--- config.mk ---
export PLATFORM = asap7
export DESIGN_NAME = disp_scan_flat
export DESIGN_NICKNAME = d
export VERILOG_FILES = /design/src/rtl/disp_scan_if.sv /design/src/rtl/disp_scan.sv /design/src/flat_wrapper.sv
export SDC_FILE = /design/constraint.sdc
export NUM_CORES = 1
export LEC_CHECK = 0
export BUFFER_PORTS_ARGS = -buffer_cell BUFx2_ASAP7_75t_R
export CAP_MARGIN = 20
export CORE_ASPECT_RATIO = 0.8
export CORE_UTILIZATION = 50
export CORNER = TC
export DETAILED_ROUTE_END_ITERATION = 10
export GPL_TIMING_DRIVEN = 0
export PLACE_DENSITY = 0.72
export SLEW_MARGIN = 25
export SYNTH_ARGS = -nofsm -noshare
export SYNTH_HDL_FRONTEND = slang
export SYNTH_SLANG_ARGS = --single-unit
--- constraint.sdc ---
# times in ps, capacitances in fF
create_clock -name clk -period 380 [get_ports clk]
set_input_delay 76 -clock clk [delete_from_list [all_inputs] [get_ports clk]]
set_output_delay 76 -clock clk [all_outputs]
set_load 5 [all_outputs]
--- src/rtl/disp_scan_if.sv ---
// Display-side bundle for disp_scan: captured BCD input, strobes and the
// multiplexed seven-segment / anode pins.
interface disp_scan_if;
    logic [7:0] bcd_in;
    logic       load;
    logic       blank_lz;
    logic [6:0] seg_n;
    logic       an0;
    logic       an1;
    logic       bcd_err;

    modport master (
        output bcd_in, load, blank_lz,
        input  seg_n, an0, an1, bcd_err
    );

    modport slave (
        input  bcd_in, load, blank_lz,
        output seg_n, an0, an1, bcd_err
    );
endinterface

--- src/rtl/disp_scan.sv ---
// Two-digit seven-segment scan driver: time-multiplexes units/tens anodes with
// a blank window at each digit switch, leading-zero blanking and a BCD error flag.
module disp_scan #(
    parameter int REFRESH_DIV = 50000,
    parameter int BLANK_CYC   = 500,
    parameter int CNT_W       = 16
) (
    input  logic        clk,
    input  logic        rst_n,
    disp_scan_if.slave  bus
);

    typedef enum logic {S_UNITS = 1'b0, S_TENS = 1'b1} state_t;

    localparam logic [CNT_W-1:0] CNT_LAST = CNT_W'(REFRESH_DIV - 1);
    localparam logic [6:0]       SEG_OFF  = 7'h7F;

    state_t           r_state;
    state_t           w_state_nxt;
    logic [CNT_W-1:0] r_cnt;
    logic [CNT_W-1:0] w_cnt_nxt;
    logic [7:0]       r_disp;
    logic [6:0]       r_seg_n;
    logic             r_an0;
    logic             r_an1;
    logic             r_bcd_err;

    logic             w_wrap;
    logic             w_active;
    logic             w_lz;
    logic             w_show;
    logic [3:0]       w_nib;
    logic [6:0]       w_seg_nxt;
    logic             w_an0_nxt;
    logic             w_an1_nxt;
    logic             w_err_nxt;

    // Segment order {a,b,c,d,e,f,g}, active-low; non-BCD codes go dark.
    function automatic logic [6:0] seg_decode(input logic [3:0] nib);
        logic [6:0] seg;
        case (nib)
            4'd0:    seg = 7'b0000001;
            4'd1:    seg = 7'b1001111;
            4'd2:    seg = 7'b0010010;
            4'd3:    seg = 7'b0000110;
            4'd4:    seg = 7'b1001100;
            4'd5:    seg = 7'b0100100;
            4'd6:    seg = 7'b0100000;
            4'd7:    seg = 7'b0001111;
            4'd8:    seg = 7'b0000000;
            4'd9:    seg = 7'b0000100;
            default: seg = 7'b1111111;
        endcase
        return seg;
    endfunction

    always_ff @(posedge clk) begin
        if (!rst_n) begin
            r_state <= S_UNITS;
            r_cnt   <= '0;
        end else begin
            r_state <= w_state_nxt;
            r_cnt   <= w_cnt_nxt;
        end
    end

    always_ff @(posedge clk) begin
        if (!rst_n) begin
            r_disp <= 8'h00;
        end else if (bus.load) begin
            r_disp <= bus.bcd_in;
        end
    end

    always_comb begin
        w_state_nxt = r_state;
        w_wrap      = (r_cnt == CNT_LAST);
        w_cnt_nxt   = w_wrap ? '0 : r_cnt + CNT_W'(1);
        if (w_wrap) begin
            w_state_nxt = (r_state == S_UNITS) ? S_TENS : S_UNITS;
        end

        // Signed compare keeps BLANK_CYC=0 well-defined (always active).
        w_active  = (int'(r_cnt) >= BLANK_CYC);
        w_nib     = (r_state == S_TENS) ? r_disp[7:4] : r_disp[3:0];
        w_lz      = (r_state == S_TENS) && bus.blank_lz && (r_disp[7:4] == 4'd0);
        w_show    = w_active && !w_lz;

        w_seg_nxt = w_show ? seg_decode(w_nib) : SEG_OFF;
        w_an0_nxt = !(w_show && (r_state == S_UNITS));
        w_an1_nxt = !(w_show && (r_state == S_TENS));
        w_err_nxt = (r_disp[7:4] > 4'd9) || (r_disp[3:0] > 4'd9);
    end

    // Anodes derive from a single state bit, so both can never be low together.
    always_ff @(posedge clk) begin
        if (!rst_n) begin
            r_seg_n   <= SEG_OFF;
            r_an0     <= 1'b1;
            r_an1     <= 1'b1;
            r_bcd_err <= 1'b0;
        end else begin
            r_seg_n   <= w_seg_nxt;
            r_an0     <= w_an0_nxt;
            r_an1     <= w_an1_nxt;
            r_bcd_err <= w_err_nxt;
        end
    end

    assign bus.seg_n   = r_seg_n;
    assign bus.an0     = r_an0;
    assign bus.an1     = r_an1;
    assign bus.bcd_err = r_bcd_err;

endmodule

--- src/flat_wrapper.sv ---
// flat-port wrapper written by rule: the top's interface ports become plain ports
module disp_scan_flat 
#(
    parameter int REFRESH_DIV = 50000,
    parameter int BLANK_CYC   = 500,
    parameter int CNT_W       = 16
)
  (clk, rst_n, bus_bcd_in, bus_load, bus_blank_lz, bus_seg_n, bus_an0, bus_an1, bus_bcd_err);
  disp_scan_if bus_i ();
  input  logic clk;
  input  logic rst_n;
  input wire logic [$bits(bus_i.bcd_in)-1:0] bus_bcd_in;
  input wire logic [$bits(bus_i.load)-1:0] bus_load;
  input wire logic [$bits(bus_i.blank_lz)-1:0] bus_blank_lz;
  output wire logic [$bits(bus_i.seg_n)-1:0] bus_seg_n;
  output wire logic [$bits(bus_i.an0)-1:0] bus_an0;
  output wire logic [$bits(bus_i.an1)-1:0] bus_an1;
  output wire logic [$bits(bus_i.bcd_err)-1:0] bus_bcd_err;
  assign bus_i.bcd_in = bus_bcd_in;
  assign bus_i.load = bus_load;
  assign bus_i.blank_lz = bus_blank_lz;
  assign bus_seg_n = bus_i.seg_n;
  assign bus_an0 = bus_i.an0;
  assign bus_an1 = bus_i.an1;
  assign bus_bcd_err = bus_i.bcd_err;
  disp_scan #(.REFRESH_DIV(REFRESH_DIV), .BLANK_CYC(BLANK_CYC), .CNT_W(CNT_W)) u_core (.clk(clk), .rst_n(rst_n), .bus(bus_i));
endmodule
==> results of run 1 <==
area by class of cell:
type | instances | share of cell area
tap | 42 | 0.0471
clock buffer | 7 | 0.0263
sequential | 35 | 0.392
inverter | 17 | 0.0286
timing repair buffer | 21 | 0.0589
multi-input combinational | 114 | 0.436
buffer | 4 | 0.0112
metal layers:
metal,track usage,part of all wire,up-vias
M7,0,0,-
M6,0,0,0
M5,0.0193,0.026,0
M4,0.0277,0.084,14
M3,0.103,0.45,75
M2,0.149,0.44,767
M1,-,-,637
sequential cells by signal, summed over array words and instances, names as in the netlist:
| signal | flops |
|---|---|
| u_core.bus.seg_n | 7 |
| u_core.r_state | 1 |
| u_core.r_cnt | 16 |
| u_core.bus.an0 | 1 |
| u_core.bus.bcd_err | 1 |
| u_core.r_disp | 8 |
| u_core.bus.an1 | 1 |
critical path, stage by stage, from the launching register on:
cell and delay [ps]:
DFFHQNx1 71, OR5x1 74, OR4x1 53, OR3x1 41, XOR2x2 39, AND2x4 18
metrics by stage:
stage	total power, W	hold WS, ps
after global routing	0.000203	47.1
after detailed placement	0.000139	70.4
after floorplan	0.000135	66.6
after CTS	0.000198	50.7
after global placement	0.000138	69.0
final	0.000198	50.9
logic make-up after synthesis:
group	after synthesis
DFF	35
AOI/OAI and AO/OA	32
and+or+nand+nor	76
buffers and inverters	21
xor gates and xnor gates	6
cells in the final DEF (no fill, tap or decap):
master / count
OR4x1: 7
BUFx10: 1
XOR2x2: 4
XNOR2x2: 2
OR5x1: 1
AOI21x1: 3
AO211x2: 1
AND2x4: 1
OA22x2: 1
AND5x1: 1
DFFHQNx1: 35
AND4x1: 2
OA211x2: 9
OR2x2: 6
AO21x1: 14
BUFx4f: 1
AND3x1: 15
INVx1: 17
AND3x2: 1
OAI21x1: 3
NOR2x1: 4
NAND2x1: 19
OR3x1: 11
OA21x2: 1
AND2x2: 8
BUFx2: 30
path summary, 6_finish.rpt:
path                 endpoint  cells past startpoint  slack (ps)       startpoint
min          u_core.r_disp[6]                      2          51    bus_bcd_in[6]
max          u_core.r_cnt[10]                      5          72  u_core.r_cnt[4]
max reg2reg  u_core.r_cnt[10]                      5          72  u_core.r_cnt[4]
min reg2reg   u_core.r_cnt[0]                      1          70  u_core.r_cnt[0]
power by group through the flow:
stage	Clock [W]	Combinational, W	Sequential, W
2_1_floorplan	0	0.0000163	0.000118
3_3_place_gp	0	0.0000195	0.000119
3_5_place_dp	0	0.0000199	0.000119
4_1_cts	0.0000639	0.0000200	0.000114
5_1_grt	0.0000675	0.0000209	0.000114
6_report	0.0000637	0.0000200	0.000114
==> results.yml, run 1 <==
power:
  power_density_mw_per_mm2: 7600
  clkPwrFrac: 0.322
  peakVddDrop_uv: 2140
  seqPwrFrac: 0.577
  power_frac_comb: 0.101
  p_int_w: 0.000151
  cellLeakagePower_nw: 22.9
  p_sw_frac: 0.238
  p_switching_w: 0.0000471
detailed_routing:
  drc: 0
  via_count: 1493
  wl_um: 344
  final_antenna_net_count: 0
  drt_iter0_markers: 56
  wire_per_inst_um: 1.43
  wl_m2_um: 150
  route.m3.wl_um: 154
  vias_per_cell: 6.22
  dr.pass1.iters: 4
  route.m4.wl_um: 29
clock_tree:
  clk_pin_slew_worst_paths_ps: 33
  cts_made_buffers: 5
  clock_sinks: 35
  post_cts_resized: 0
  hold_buffers: 0
  worstSkewPairLatency_ps: 51
  htree_levels: 2
  cts_setup_buffers: 0
  cts.path.max_buffers: 2
  cts_tree: "built"
  clock-root-buffer: "BUFx2"
synthesis:
  syn-num-nets: 182
  ys_types: 24
  synth.most_common_cell: "DFFHQNx1"
  synth-async-reset-ratio: 0
  synth_largest_area_cell: "DFFHQNx1"
  ys_seq_area_frac: 0.452
  synth_top_area_share: 0.452
  ys_ff_latch: 35
  synthCells: 170
  synthAdderAreaFrac: 0
  synth_common_cells: "DFFHQNx1 (35), NAND2x1 (19), INVx1 (17)"
  synth_compound_area_frac: 0.153
  synth_simple_gate_area_frac: 0.306
  synthFlopType: "DFFHQNx1"
  avgSynthCellArea_um2: 0.133
  synthTopCellsByArea: "DFFHQNx1 (45%), NAND2x1 (7.4%), AND3x1 (5.8%), AO21x1 (5.4%), OA211x2 (4.7%)"
  synth.cell_area_um2: 22.6
  synthXorXnorAreaFrac: 0.0426
  synth_comb_area_leader: "simple AND/OR/NAND/NOR gates"
  yosysWarnings: 1
final_layout:
  final_core_util: 0.616
  design_area_um2: 26.0
  final_nets: 210
  multi_input_area_um2: 11.3
  diodes: 0
  ff_latch_area_um2: 10.2
  syn_to_final_growth_pct: 15.2
  fin_cells: 240
  drive_gt1_frac: 0.333
  num-fill-cells: 231
placement:
  dp_slack_ps: 75.4
  port_buffers: 21
  dp_hpwl_um: 273
  place.gp.congestion: 0.528
  placed_cell_area_um2: 25.3
  dpl.cell_count: 233
floorplanning:
  fp.dieW_um: 9.51
  die_h_um: 8.01
  fp-row-count: 21
  coreArea_um2: 42.3
  io_pins: 22
  initial_core_util: 0.534
  die-area_um2: 76.2
global_routing:
  grt_use_total: 0.0603
  overflow: 0
  grt_max_degree: 11
  grt_pass1_wl_um: 612
  grt_pass1_vias: 1424
timing:
  worst_slew_pin_slew_ps: 71.0
  worst_slack_ps: 72.2
  rsz0062_at_grt: "false"
  setup_tns_ps: 0
  maxSlewViolCount: 0
  fin_worst_skew_ps: 5.37
  min_period_ps: 308
  hold_viol: 0
  setup-violations-final: 0
  max_freq_ghz: 3.25
  finalCritPeriodShare: 0.810
  relSlewSlack: 0.778
min_path:
  hold_class: "in -> reg"
critical_path:
  required_ps: 420
  critPathCaptureType: "flip-flop"
  crit_arrival_ps: 347
  crit_path_start_kind: "flip-flop"
  critical_path_class: "reg -> reg"
  crit_path_max_fanout: 7
status:
  status: "finished clean"
flow_run:
  drv_cap: 0
(Power assumes the default switching activity.)
==> run 2: changes to the inputs <==
--- a/config.mk
+++ b/config.mk
@@ -5,6 +5,7 @@
 export SDC_FILE = /design/constraint.sdc
 export NUM_CORES = 1
 export LEC_CHECK = 0
+export ABC_AREA = 1
 export BUFFER_PORTS_ARGS = -buffer_cell BUFx2_ASAP7_75t_R
 export CAP_MARGIN = 20
 export CORE_ASPECT_RATIO = 0.8
@@ -12,7 +13,7 @@
 export CORNER = TC
 export DETAILED_ROUTE_END_ITERATION = 10
 export GPL_TIMING_DRIVEN = 0
-export PLACE_DENSITY = 0.72
+export PLACE_DENSITY = 0.71
 export SLEW_MARGIN = 25
 export SYNTH_ARGS = -nofsm -noshare
 export SYNTH_HDL_FRONTEND = slang
==> constraint.sdc (replaced) <==
# times in ps, capacitances in fF
create_clock -name clk -period 310 [get_ports clk]
set_input_delay 62 -clock clk [delete_from_list [all_inputs] [get_ports clk]]
set_output_delay 62 -clock clk [all_outputs]
set_load 5 [all_outputs]
==> run 2 against run 1 <==
Effect of this change: final cell count increased by 30%; routed wire length increased by 10%; sequential cell count is the same; non-clock buffer count is 1 higher; synthesized area up 29%; sequential power rose by 22%; global-route usage fell by 0.45 points; clock-buffer cell count is 1 higher.
==> results.yml, run 2 <==
status:
  status: "finished clean"
floorplanning:
  initial_core_util: 0.511
  io_pins: 22
  fp.dieW_um: 10.5
  die_h_um: 8.84
  die-area_um2: 93.2
  fp-row-count: 25
  coreArea_um2: 57.2
final_layout:
  num-fill-cells: 308
  regMostFlops: "u_core.r_cnt"
  final_cell_mix: "INVx1 (40), NAND2x1 (35), DFFHQNx1 (35)"
  fin_cells: 311
  ff_latch_area_um2: 10.2
  drive_gt1_frac: 0.318
  multi_input_area_um2: 16.2
  final_common_cell: "INVx1"
  largest_reg_flops: 16
  syn_to_final_growth_pct: 12.3
  diodes: 0
  final_nets: 272
critical_path:
  crit_path_max_fanout: 10
  critical_path_class: "reg -> reg"
  critPathCaptureType: "flip-flop"
  crit_arrival_ps: 299
  required_ps: 348
  crit_path_start_kind: "flip-flop"
clock_tree:
  cts_made_buffers: 5
  post_cts_resized: 0
  worstSkewPairLatency_ps: 51
  clock_sinks: 35
  htree_levels: 2
  clk_pin_slew_worst_paths_ps: 33
  hold_buffers: 0
  cts_tree: "built"
  clock-root-buffer: "BUFx2"
  cts_setup_buffers: 0
  cts.path.max_buffers: 2
placement:
  dpl.cell_count: 303
  dp_slack_ps: 50.9
  place.gp.congestion: 0.524
  port_buffers: 20
  dp_hpwl_um: 304
synthesis:
  avgSynthCellArea_um2: 0.125
  synth.cell_area_um2: 29.2
  ys_seq_area_frac: 0.349
  synth_top_area_share: 0.349
  synthFlopType: "DFFHQNx1"
  synth_comb_area_leader: "simple AND/OR/NAND/NOR gates"
  yosysWarnings: 1
  synth-async-reset-ratio: 0
  synth_compound_area_frac: 0.171
  synthAdderAreaFrac: 0.00449
  synth_largest_area_cell: "DFFHQNx1"
  synthCells: 233
  ys_types: 28
  syn-num-nets: 245
  synth.most_common_cell: "INVx1"
  synthTopCellsByArea: "DFFHQNx1 (35%), NAND2x1 (10%), NOR2x1 (8.4%), OA21x2 (7.0%), INVx1 (6.0%)"
  synth_common_cells: "INVx1 (40), DFFHQNx1 (35), NAND2x1 (35)"
  ys_ff_latch: 35
  synthXorXnorAreaFrac: 0.0439
  synth_simple_gate_area_frac: 0.336
global_routing:
  grt_use_total: 0.0557
  grt_pass1_wl_um: 663
  overflow: 0
  grt_max_degree: 11
  grt_pass1_vias: 1577
timing:
  relSlewSlack: 0.708
  hold_viol: 0
  maxSlewViolCount: 0
  finalCritPeriodShare: 0.841
  setup_tns_ps: 0
  fin_worst_skew_ps: 4.69
  rsz0062_at_grt: "false"
  min_period_ps: 261
  worst_slack_ps: 49.1
  setup-violations-final: 0
  max_freq_ghz: 3.83
  worst_slew_pin_slew_ps: 93.4
detailed_routing:
  wl_um: 379
  wire_per_inst_um: 1.22
  via_count: 1684
  drc: 0
  drt_iter0_markers: 35
  final_antenna_net_count: 0
  vias_per_cell: 5.41
  dr.pass1.iters: 3
power:
  peakVddDrop_uv: 1930
  cellLeakagePower_nw: 28.0
  power_density_mw_per_mm2: 7510
flow_run:
  drv_cap: 0
min_path:
  hold_class: "in -> reg"
run 2: per-stage QoR:
stage | power [W] | hold WS [ps] | util | instance area, um2
after floorplan | 0.000173 | 69.7 | - | 29.2
after global placement | 0.000177 | 72.6 | 0.562 | 32.1
after detailed placement | 0.000178 | 73.1 | 0.562 | 32.1
after CTS | 0.000248 | 27.3 | 0.573 | 32.8
after global routing | 0.000254 | 24.2 | 0.573 | 32.8
final | 0.000246 | 29.1 | 0.573 | 32.8
run 2: path summary, 6_finish.rpt:
check / startpoint / to / slack, ps / cells past startpoint
setup reg to reg: u_core.r_cnt[9] / u_core.r_cnt[15] / 49 / 7
hold / removal: bus_bcd_in[0] / u_core.r_disp[0] / 29 / 2
setup / recovery: u_core.r_cnt[9] / u_core.r_cnt[15] / 49 / 7
hold reg to reg: u_core.r_state / u_core.bus.an1 / 68 / 2
run 2: worst max-delay path: stages (launching register included):
cell and delay (ps):
DFFHQNx1 80, NOR2x1 23, NAND2x1 24, NOR2x1 15
NAND2x1 18, OAI21x1 35, BUFx12f 35, AOI21x1 14
run 2: cell type report:
type | count | share of cell area
tap | 50 | 0.0444
multi-input combinational | 147 | 0.495
buffer | 6 | 0.0222
clock buffer | 8 | 0.0204
timing repair buffer | 20 | 0.0444
sequential | 35 | 0.311
inverter | 45 | 0.0627
run 2: where the power goes:
part | switching, W | internal, W | total [W]
registers | 0.00000264 | 0.000136 | 0.000139
logic | 0.0000174 | 0.0000155 | 0.0000329
clock network | 0.0000434 | 0.0000313 | 0.0000746
run 2: cells by family after synthesis:
| family | count (synthesis) |
|---|---|
| buf+inv | 51 |
| simple gates | 93 |
| flops | 35 |
| compound gates | 45 |
| xor+xnor | 8 |
| fa+ha+maj | 1 |
run 2: metal layers:
| metal | global-route usage | part of all wire | up-vias | wire length [um] |
|---|---|---|---|---|
| M7 | 0 | 0 | - | 0 |
| M6 | 0 | 0 | 0 | 0 |
| M5 | 0.0198 | 0.037 | 0 | 14 |
| M4 | 0.0240 | 0.077 | 15 | 29 |
| M3 | 0.0884 | 0.40 | 61 | 150 |
| M2 | 0.142 | 0.49 | 843 | 186 |
| M1 | - | - | 765 | - |
==> run 3: changes to the inputs <==
==> constraint.sdc (replaced) <==
# times in ps, capacitances in fF
create_clock -name clk -period 240 [get_ports clk]
set_input_delay 48 -clock clk [delete_from_list [all_inputs] [get_ports clk]]
set_output_delay 48 -clock clk [all_outputs]
set_load 5 [all_outputs]
==> run 3 against run 2 <==
Effect of this change: worst setup slack got worse by 42 ps; via count is 5.8% higher; maximum frequency is 12% higher; final cell count is 5.1% higher; sequential cell count unchanged; core utilization rose by 2.7 points; critical path depth shrank 1; die area is the same; critical path type unchanged; critical endpoint is now u_core.bus.seg_n[4]; largest cell class unchanged.
==> results.yml, run 3 (synthesized netlist as in run 2, its figures left out) <==
clock_tree:
  clk_pin_slew_worst_paths_ps: 32
  cts_tree: "built"
  worstSkewPairLatency_ps: 51
  clock_sinks: 35
  clock-root-buffer: "BUFx2"
  cts.path.max_buffers: 2
  htree_levels: 2
  cts_made_buffers: 5
timing:
  setup-violations-final: 0
  fin_worst_skew_ps: 4.92
  rsz0062_at_grt: "true"
  finalCritPeriodShare: 0.971
  maxSlewViolCount: 0
  worst_slew_pin_slew_ps: 68.2
  worst_slack_ps: 6.86
  max_freq_ghz: 4.29
  min_period_ps: 233
  relSlewSlack: 0.787
  hold_viol: 0
final_layout:
  syn_to_final_growth_pct: 17.5
  largest_reg_flops: 16
  diodes: 0
  final_common_cell: "INVx1"
  design_area_um2: 34.3
  final_cell_mix: "INVx1 (40), NAND2x1 (35), DFFHQNx1 (34)"
  drive_gt1_frac: 0.365
  regMostFlops: "u_core.r_cnt"
  final_nets: 288
  final_core_util: 0.600
status:
  status: "finished clean"
detailed_routing:
  drc: 0
  drt_iter0_markers: 29
  wire_per_inst_um: 1.26
  via_count: 1782
  dr.pass1.iters: 2
  vias_per_cell: 5.45
  final_antenna_net_count: 0
  wl_um: 413
floorplanning:
  die-area_um2: 93.2
  fp.dieW_um: 10.5
  die_h_um: 8.84
  coreArea_um2: 57.2
  fp-row-count: 25
  initial_core_util: 0.511
  io_pins: 22
power:
  seqPwrFrac: 0.557
  power_w: 0.000321
  peakVddDrop_uv: 2480
  p_int_w: 0.000239
  p_switching_w: 0.0000825
  power_frac_comb: 0.144
  cellLeakagePower_nw: 31.1
  p_sw_frac: 0.257
  clkPwrFrac: 0.299
  power_density_mw_per_mm2: 9350
placement:
  dp_hpwl_um: 304
  dp_slack_ps: -19.1
  port_buffers: 20
  place.gp.congestion: 0.524
  placed_cell_area_um2: 32.1
critical_path:
  critPathCaptureType: "flip-flop"
  crit_path_start_kind: "flip-flop"
  crit_path_max_fanout: 6
  required_ps: 278
  critical_path_class: "reg -> reg"
  crit_arrival_ps: 271
global_routing:
  grt_max_degree: 11
  overflow: 0
  grt_pass1_vias: 1609
  grt_use_total: 0.0571
  grt_pass1_wl_um: 678
min_path:
  hold_class: "in -> reg"
flow_run:
  drv_cap: 0
## run 3: critical path: stages, from the launching register on
cell,delay (ps)
DFFHQNx1,69
NOR2x1,28
NAND2x1,28
NOR2x1,21
OAI21x1,27
NOR3x2,29
NAND2x1,17
## run 3: path summary, 6_finish.rpt
| path | depth (start not counted) | startpoint | slack [ps] | endpoint |
|---|---|---|---|---|
| max | 6 | u_core.r_cnt[7] | 7 | u_core.bus.seg_n[4] |
| min | 2 | bus_bcd_in[0] | 15 | u_core.r_disp[0] |
| max reg2reg | 6 | u_core.r_cnt[7] | 7 | u_core.bus.seg_n[4] |
| min reg2reg | 2 | u_core.r_state | 67 | u_core.bus.an1 |
## run 3: through the flow
stage                     TNS, ps  hold WS [ps]  instances
final                           0          15.1        327
after global routing        -31.1          10.2        327
after CTS                       0          13.3        318
after detailed placement     -200          73.1        303
after global placement       -197          72.6        303
after floorplan                 0          58.7        233
## run 3: final cells by class
cell class | instances | area (um2)
fill | 303 | 22.9
timing repair buffer | 36 | 2.92
buffer | 6 | 0.729
sequential | 35 | 10.2
inverter | 45 | 2.06
tap | 50 | 1.46
multi-input combinational | 147 | 16.3
clock buffer | 8 | 0.671
## run 3: power groups by stage
stage / combinational, W / sequential, W / clock (W)
floorplan: 0.0000368 / 0.000186 / 0
global placement: 0.0000427 / 0.000187 / 0
detailed placement: 0.0000427 / 0.000187 / 0
CTS: 0.0000454 / 0.000179 / 0.0000988
global route: 0.0000484 / 0.000179 / 0.000104
finish: 0.0000463 / 0.000179 / 0.0000960
## run 3: what timing repair did
action,in CTS,in global routing
gates resized for setup,1,1
hold buffers,0,0
setup buffers,7,9
pin swaps,2,2
setup endpoints to repair,17,17
## run 3: routing by layer
metal  routed length [um]  track usage
M2                    196        0.145
M3                    175       0.0922
M4                     26       0.0240
M5                     13       0.0198
M6                      0            0
M7                      0            0
